--- src/rtl/change_dispenser_pkg.sv ---
// change_dispenser_pkg: coin/tube codes, coin value decode and dispenser state encoding
package change_dispenser_pkg;
  localparam logic [1:0] COIN_NONE = 2'b00;
  localparam logic [1:0] COIN_1 = 2'b01;
  localparam logic [1:0] COIN_2 = 2'b10;
  localparam logic [1:0] COIN_3 = 2'b11;
  typedef enum logic [2:0] {IDLE, SELECT, EJECT, GAP, FAULT} state_t;
  function automatic logic [3:0] coin_value(input logic [1:0] c);
    return {2'b00, c};
  endfunction
endpackage

--- src/rtl/coin_tube_counter.sv ---
// coin_tube_counter: saturating tube inventory with refill-add and eject-decrement
module coin_tube_counter #(
  parameter int CNT_W = 6
) (
  input  logic             clk,
  input  logic             reset_n,
  input  logic             add_en,
  input  logic [CNT_W-1:0] add_val,
  input  logic             dec_en,
  output logic [CNT_W-1:0] cnt
);
  logic [CNT_W:0] nxt;
  assign nxt = {1'b0, cnt} + (add_en ? {1'b0, add_val} : '0) - {{CNT_W{1'b0}}, dec_en && cnt != '0};
  // refill and eject net out in one step, then clamp at full scale
  always_ff @(posedge clk or negedge reset_n)
    if (!reset_n) cnt <= '0;
    else cnt <= nxt[CNT_W] ? '1 : nxt[CNT_W-1:0];
endmodule

--- src/rtl/change_dispenser.sv ---
// change_dispenser: greedy coin payout over a 3-tube hopper; CHANGE_STATS_EN adds payout statistics
module change_dispenser
  import change_dispenser_pkg::*;
#(
  parameter int CNT_W = 6,
  parameter int ACK_TIMEOUT = 15,
  parameter int EJ_GAP = 2
) (
  input  logic             clk,
  input  logic             reset_n,
  input  logic [3:0]       change_in,
  input  logic             refill_valid,
  input  logic [1:0]       refill_sel,
  input  logic [CNT_W-1:0] refill_count,
  input  logic             fault_clr,
  input  logic             eject_ack,
  output logic             eject_req,
  output logic [1:0]       eject_sel,
  output logic             busy,
  output logic             done,
  output logic             short,
  output logic [3:0]       owed,
  output logic             fault,
  output logic [CNT_W-1:0] cnt1,
  output logic [CNT_W-1:0] cnt2,
  output logic [CNT_W-1:0] cnt3
`ifdef CHANGE_STATS_EN
  ,
  output logic [15:0]      paid_total,
  output logic [7:0]       short_events
`endif
);
  localparam int WW = $clog2(ACK_TIMEOUT + 1);
  localparam int GW = $clog2(EJ_GAP + 1);
  state_t state, state_nx;
  logic [3:0] remaining, pending;
  logic [4:0] pend_sum;
  logic [1:0] sel, pick;
  logic [WW-1:0] wait_cnt;
  logic [GW-1:0] gap_cnt;
  logic [CNT_W-1:0] cnts [3];
  logic ack_ok, wait_last, gap_last;
  for (genvar t = 0; t < 3; t++) begin : g_tube
    coin_tube_counter #(.CNT_W(CNT_W)) u_tube (
      .clk(clk), .reset_n(reset_n),
      .add_en(refill_valid && refill_sel == 2'(t + 1)), .add_val(refill_count),
      .dec_en(ack_ok && sel == 2'(t + 1)), .cnt(cnts[t])
    );
  end
  assign {cnt1, cnt2, cnt3} = {cnts[0], cnts[1], cnts[2]};
  assign ack_ok = state == EJECT && eject_ack;
  assign wait_last = wait_cnt == WW'(ACK_TIMEOUT - 1);
  assign gap_last = gap_cnt == GW'(EJ_GAP - 1);
  assign pend_sum = pending + change_in;
  assign pick = (remaining >= 4'd3 && cnts[2] != '0) ? COIN_3 :
                (remaining >= 4'd2 && cnts[1] != '0) ? COIN_2 :
                (remaining != 4'd0 && cnts[0] != '0) ? COIN_1 : COIN_NONE;
  assign eject_req = state == EJECT;
  assign eject_sel = eject_req ? sel : COIN_NONE;
  assign busy = state != IDLE;
  assign fault = state == FAULT;
  // next-state: greedy select, handshake with timeout, inter-coin gap, fault hold
  always_comb begin
    state_nx = state;
    case (state)
      IDLE:    state_nx = (pending != 0 || change_in != 0) ? SELECT : IDLE;
      SELECT:  state_nx = (pick != COIN_NONE) ? EJECT : IDLE;
      EJECT:   state_nx = eject_ack ? GAP : wait_last ? FAULT : EJECT;
      GAP:     state_nx = gap_last ? SELECT : GAP;
      FAULT:   state_nx = fault_clr ? SELECT : FAULT;
      default: state_nx = IDLE;
    endcase
  end
  // state, amounts, coin choice, timers and result pulses
  always_ff @(posedge clk or negedge reset_n)
    if (!reset_n) begin
      state <= IDLE;
      remaining <= '0;
      pending <= '0;
      sel <= COIN_NONE;
      wait_cnt <= '0;
      gap_cnt <= '0;
      owed <= '0;
      done <= 1'b0;
      short <= 1'b0;
    end else begin
      state <= state_nx;
      done <= state == SELECT && remaining == 0;
      short <= state == SELECT && remaining != 0 && pick == COIN_NONE;
      wait_cnt <= (state == EJECT) ? wait_cnt + 1'b1 : '0;
      gap_cnt <= (state == GAP) ? gap_cnt + 1'b1 : '0;
      if (state == IDLE && pending != 0) begin
        remaining <= pending;
        pending <= change_in;
        owed <= '0;
      end else if (state == IDLE && change_in != 0) begin
        remaining <= change_in;
        owed <= '0;
      end else if (change_in != 0) pending <= pend_sum[4] ? 4'hf : pend_sum[3:0];
      if (state == SELECT) begin
        sel <= pick;
        if (pick == COIN_NONE) begin
          remaining <= '0;
          if (remaining != 0) owed <= remaining;
        end
      end
      if (ack_ok) remaining <= remaining - coin_value(sel);
    end
`ifdef CHANGE_STATS_EN
  // running paid value (wrapping) and saturating count of shortfalls
  always_ff @(posedge clk or negedge reset_n)
    if (!reset_n) begin
      paid_total <= '0;
      short_events <= '0;
    end else begin
      if (ack_ok) paid_total <= paid_total + 16'(coin_value(sel));
      if (short && short_events != 8'hff) short_events <= short_events + 8'd1;
    end
`endif
endmodule

--- config.mk ---
export PLATFORM = asap7
export DESIGN_NAME = change_dispenser
export DESIGN_NICKNAME = d
export VERILOG_FILES = /design/src/rtl/change_dispenser_pkg.sv /design/src/rtl/coin_tube_counter.sv /design/src/rtl/change_dispenser.sv
export SDC_FILE = /design/constraint.sdc
export NUM_CORES = 1
export LEC_CHECK = 0
export BUFFER_PORTS_ARGS = -buffer_cell BUFx3_ASAP7_75t_R
export CAP_MARGIN = 0
export CORE_MARGIN = 2.5
export CORE_UTILIZATION = 55
export CORNER = BC
export DETAILED_ROUTE_END_ITERATION = 8
export PLACE_DENSITY_LB_ADDON = 0.2
export SLEW_MARGIN = 20
export SYNTH_ARGS = -nofsm -noshare
export SYNTH_HDL_FRONTEND = slang
export SYNTH_SLANG_ARGS = --single-unit
--- constraint.sdc ---
# times in ps, capacitances in fF
create_clock -name clk -period 650 [get_ports clk]
set_input_delay 65 -clock clk [delete_from_list [all_inputs] [get_ports clk]]
set_output_delay 65 -clock clk [all_outputs]
set_load 2 [all_outputs]
## Word level (Yosys, flattened, before mapping)

Index checks and enable logic that the tools add are counted.
W data, S select, Z words.

| storage, ports and cells | value |
|---|---|
| register bits | 43 |
| input bits | 17 |
| output and inout bits | 29 |
| word-level logic and storage cells | 102 |

| operators by class | value |
|---|---|
| $add $sub $neg | 10 |
| magnitude comparators | 2 |
| equal/unequal tests | 13 |
| mux-type cells | 33 |
| reduce and logical (&&, ||, !) cells | 32 |

Operators by type and width:

| kind | number |
|---|---|
| $mux W4 | 15 |
| $mux W6 | 6 |
| $add A6 B7 Y7 | 3 |
| $sub A7 B1 Y7 | 3 |
| $logic_and A1 B1 Y1 | 18 |
| $reduce_bool A6 Y1 | 3 |
| $pmux W3 S5 | 1 |
| $mux W2 | 6 |
| $reduce_bool A4 Y1 | 3 |
| $mux W3 | 3 |
| $eq A2 B2 Y1 const B | 4 |
| $ge A4 B2 Y1 const B | 2 |
| $eq A2 B1 Y1 const B | 3 |
| $eq A3 B2 Y1 const B | 2 |
| $add A4 B4 Y5 | 1 |
| $add A4 B1 Y4 const B | 1 |
| $eq A4 B4 Y1 const B | 1 |
| $logic_not A4 Y1 | 1 |
| $reduce_bool A2 Y1 | 2 |
| $sub A4 B2 Y4 | 1 |
| $eq A3 B1 Y1 const B | 1 |
| $eq A3 B3 Y1 const B | 1 |
| $logic_not A3 Y1 | 1 |
| $reduce_bool A3 Y1 | 1 |
| other kinds (6) | 7 |

## Depth between registers and ports, before layout

| depth | value |
|---|---|
| depth after elaboration | 9 |
| gate-level depth with buffers | 13 |
| depth with buffers taken out | 12 |

## Cells and area by module

From an unflattened synthesis, not the netlist that was laid out.

| second synthesis, totals | value |
|---|---|
| cells, all modules | 478 |
| area, all modules | 62.155 um^2 |

Modules (own cells, without submodules):

| module | times used | cells an instance | area each (um^2) | sequential area each (um^2) |
|---|---|---|---|---|
| coin_tube_counter | 3 | 96 | 12.203 | 2.274 |
| change_dispenser | 1 | 190 | 25.544 | 9.477 |

## Worst setup path after synthesis

OpenSTA, ideal clock, no wires.

| path | value |
|---|---|
| path type | input -> register |
| start point | input eject_ack |
| end point | register g_tube[2].u_tube.cnt[1] |
| setup time | 5.7 ps |
| arrival | 303.2 ps |
| required time | 644.3 ps |
| slack | 341.1 ps |
| stages on the path | 12 |
| buffers on the path | 0 |
| cells stage by stage | AND2x2 AND5x1 NAND3x1 OA21x2 OR2x2 FAx1 AO21x1 OA21x2 OA211x2 OA211x2 OA21x2 OR3x1 |

| between the ends | value |
|---|---|
| word-level cells in the longest chain between the ends | 5 |

Ends and longest elaborated chain:

| what | line | source |
|---|---|---|
| start, declared | change_dispenser.sv:16 | `input logic eject_ack,` |
| $logic_and A1 B1 Y1 | change_dispenser.sv:51 | `assign ack_ok = state == EJECT && eject_ack;` |
| $logic_and A1 B1 Y1 | change_dispenser.sv:47 | `.dec_en(ack_ok && sel == 2'(t + 1)), .cnt(cnts[t])` |
| $logic_and A1 B1 Y1 | coin_tube_counter.sv:13 | `assign nxt = {1'b0, cnt} + (add_en ? {1'b0, add_val} : '0) - {{CNT_W{1'b0}}, dec_en && cnt != '0};` |
| $sub A7 B1 Y7 | coin_tube_counter.sv:13 |  |
| $mux W6 | coin_tube_counter.sv:17 | `else cnt <= nxt[CNT_W] ? '1 : nxt[CNT_W-1:0];` |
| end signal, assigned | coin_tube_counter.sv:17 |  |
| end, declared | coin_tube_counter.sv:10 | `output logic [CNT_W-1:0] cnt` |

No other way between the ends.
A chain may end at the register's enable or synchronous reset.

## Worst setup path after layout

| path | value |
|---|---|
| start point | register state[1] |
| end point | register g_tube[2].u_tube.cnt[3] |

| between the ends | value |
|---|---|
| word-level cells in the longest chain between the ends | 6 |

Ends and longest elaborated chain:

| what | line | source |
|---|---|---|
| start, declared | change_dispenser.sv:35 | `state_t state, state_nx;` |
| start signal, assigned | change_dispenser.sv:87 | `state <= state_nx;` |
| $eq A3 B2 Y1 | change_dispenser.sv:51 |  |
| $logic_and A1 B1 Y1 | change_dispenser.sv:51 |  |
| $logic_and A1 B1 Y1 | change_dispenser.sv:47 |  |
| $logic_and A1 B1 Y1 | coin_tube_counter.sv:13 |  |
| $sub A7 B1 Y7 | coin_tube_counter.sv:13 |  |
| $mux W6 | coin_tube_counter.sv:17 |  |

No other way between the ends.

==> metrics.txt <==
via density per instance 7.20; area leader, netlist DFFASRHQNx1; RD Place Congestion 0.548; pin count of the biggest net entering global routing 44; Crit Path Max Fanout 7; Leakage 36.7 nW; max_cap viols 0; R2R depth 12; M4 Routed Length 96 µm; post-layout min period 316 ps; CTS-repair resized insts 0; Worst Hold Class in -> async; adder-cell share of the synthesized area 0.0416; skew final 5.31 ps; Worst setup EP type flip-flop; DP HPWL 886 µm; DRT M2 WL 408 µm; grt total ovfl 0; Cell Area, Synth 54.7 µm²; # DRC 0; pre-CTS setup slack 316 ps; fmax 3160 MHz; Flop pwr share 0.234; Sink Count 43; CP dominant cell by count OA21x2; DRT antenna net count 0; endpoints failing setup 0; CTS buffer count 5; data arrival time of the worst path 358 ps; Initial Util 0.569; power per cell area 14,200 nW/µm²; sw frac 0.401; Simple-Gate Fraction of Synth Area 0.269; fraction of the yosys area taken by sequential cells 0.298; Slew HR 0.607; Synth Flop Type DFFASRHQNx1; Worst Hold Slack 20.4 ps; Final Cycle Share 0.487; Clock Latency Late Sink 43 ps; Die ar. 224 µm²; Core Area 96.1 µm²; worst setup margin 334 ps; DR vias 4,080; Wirelength per Cell 1.91 µm; worst slew pin tran 126 ps; Req. time, crit path 691 ps; root buf cell BUFx2; crit start category flip-flop; Post-Layout Cell Count 567; Area Growth Syn to Fin 13.5%; post-synthesis compound-gate area fraction 0.224; total power 0.882 mW; worst-path cell chain INVx1 > AND5x1 > NAND3x1 > OA21x2 > OR2x2 > FAx1 > AO21x1 > OA21x2 > OA211x2 > OA211x2 > OA21x2 > OR3x1; Slowest-stage cell, CP DFFASRHQNx1; Post-CTS Setup Repair Bufs 0; Yosys top cell area share 0.298; setup TNS 0 ps; Tot GR Track Use 0.0563; first-pass GRT wire length 1720 µm; row cnt 36; Clock Path Buffers 2; Syn Inst Count 411; vias in the first global route 3,625; top cells by area, synth DFFASRHQNx1 (30%), XNOR2x2 (7.0%), AND2x2 (5.0%); VDD IR max 5770 µV; number of synthesized register bits 43; count of warnings emitted by yosys 1; cts hold-fix bufs 0; Slew Viols, Final 0; M3 routed WL 550 µm; logic gate share of total power 0.699; XOR/XNOR Fraction of Synth Area 0.0971; # diodes 0; I/O pins 46; average size of a mapped cell 0.133 µm²; worst setup path category reg -> reg; net switching power 0.354 mW; H-tree depth 2; Pint 0.528 mW; largest family of logic cells by synthesized area simple AND/OR/NAND/NOR gates; Die X 15.0 µm; dpl cells 559; share of cells above drive strength 1 0.384; Clk pin slew, worst setup/hold paths 31 ps; # port buffers 45; status finished, final reports clean; Die Y 15.0 µm; Clock power frac 0.067; detailed-routing iteration count for the pre-antenna-repair pass 4; crit-path max cell delay 55 ps; unrepaired setup endpoints after global routing no; Synth cell types 42; CTS tree built; async set-or-reset flop fraction in the synthesized netlist 1.00; final-layout fill cell count 527; cell with the most instances after synthesis INVx1; drt first-iter violations 93; final net count 517; top cells by count, synth INVx1 (54), DFFASRHQNx1 (43), AND2x2 (31); Post-Route WL 1080 µm; Hold Vio Cnt, Final 0
==> critical path, delay by kind of cell, from the launching register on <==
family / cells / cell delay [ps]
compound gates: 6 / 132
fa+ha+maj: 1 / 20
buf+inv: 1 / 23
flops: 1 / 55
simple gates: 4 / 85
==> registers in the layout, summed over array words and instances, names as in the netlist <==
name	count
g_tube.u_tube.cnt	18
short	1
gap_cnt	2
done	1
pending	4
wait_cnt	4
owed	4
sel	2
state	3
remaining	4
==> final cells by class <==
type / instances / area, µm² / share of cell area
Multi-Input combinational cell: 299 / 34.5 / 0.556
Sequential cell: 43 / 16.3 / 0.263
Tie cell: 43 / 1.88 / 0.0303
Clock buffer: 6 / 0.598 / 0.00964
Inverter: 57 / 2.54 / 0.0409
Clock inverter: 2 / 0.175 / 0.00282
Tap cell: 72 / 2.10 / 0.0338
Timing Repair Buffer: 45 / 3.94 / 0.0635
==> routing by layer <==
| layer | GRT usage | part of all wire | vias to the layer above |
|---|---|---|---|
| M7 | 0 | 0 | - |
| M6 | 0 | 0 | 0 |
| M5 | 0.0113 | 0.024 | 0 |
| M4 | 0.0170 | 0.089 | 36 |
| M3 | 0.114 | 0.51 | 233 |
| M2 | 0.130 | 0.38 | 2259 |
| M1 | - | - | 1552 |
==> placed cells by master, fill, tap and decap left out, types with 13 or more instances in the layout <==
cell	Yosys	routed
DFFASRHQNx1	43	43
AND2x2	31	31
OA21x2	13	13
XNOR2x2	24	24
AO21x1	20	20
OR3x1	24	24
TIEHIx1	1	43
NAND2x1	18	18
OR2x2	17	17
INVx1	54	54
AND3x1	19	19
BUFx3	1	45
==> metrics by stage <==
stage | cell area (µm²) | utilization
floorplan | 56.5 | -
global placement | 61.3 | 0.638
detailed placement | 61.3 | 0.638
CTS | 62.0 | 0.646
global route | 62.0 | 0.646
finish | 62.0 | 0.646
==> cells by family (layout without fill, tap and decap cells) <==
| logic type | count (synthesis) | in the layout |
|---|---|---|
| xor gates and xnor gates | 33 | 33 |
| DFF | 43 | 43 |
| and+or+nand+nor | 156 | 156 |
| buffers and inverters | 68 | 110 |
| AOI/OAI and AO/OA | 96 | 96 |
| other | 1 | 43 |
| adders and majority gates | 14 | 14 |
==> power groups by stage <==
stage	clock network, mW	logic [mW]	registers, mW
floorplan	0	0.554	0.196
global placement	0	0.613	0.209
detailed placement	0	0.618	0.210
CTS	0.0604	0.620	0.207
global route	0.0631	0.642	0.210
finish	0.0593	0.617	0.207
==> path summary, 6_finish.rpt <==
path	endpoint	startpoint	slack, ps
worst max register to register	g_tube[2].u_tube.cnt[3]	state[1]	334
worst min register to register	owed[0]	owed[0]	39
max in group asynchronous	pending[1]	reset_n	587
worst max-delay path	g_tube[2].u_tube.cnt[3]	state[1]	334
worst min-delay path	g_tube[1].u_tube.cnt[5]	reset_n	20
min in group clk	pending[0]	change_in[0]	35
Note: power is estimated with default switching activity, not from simulation.
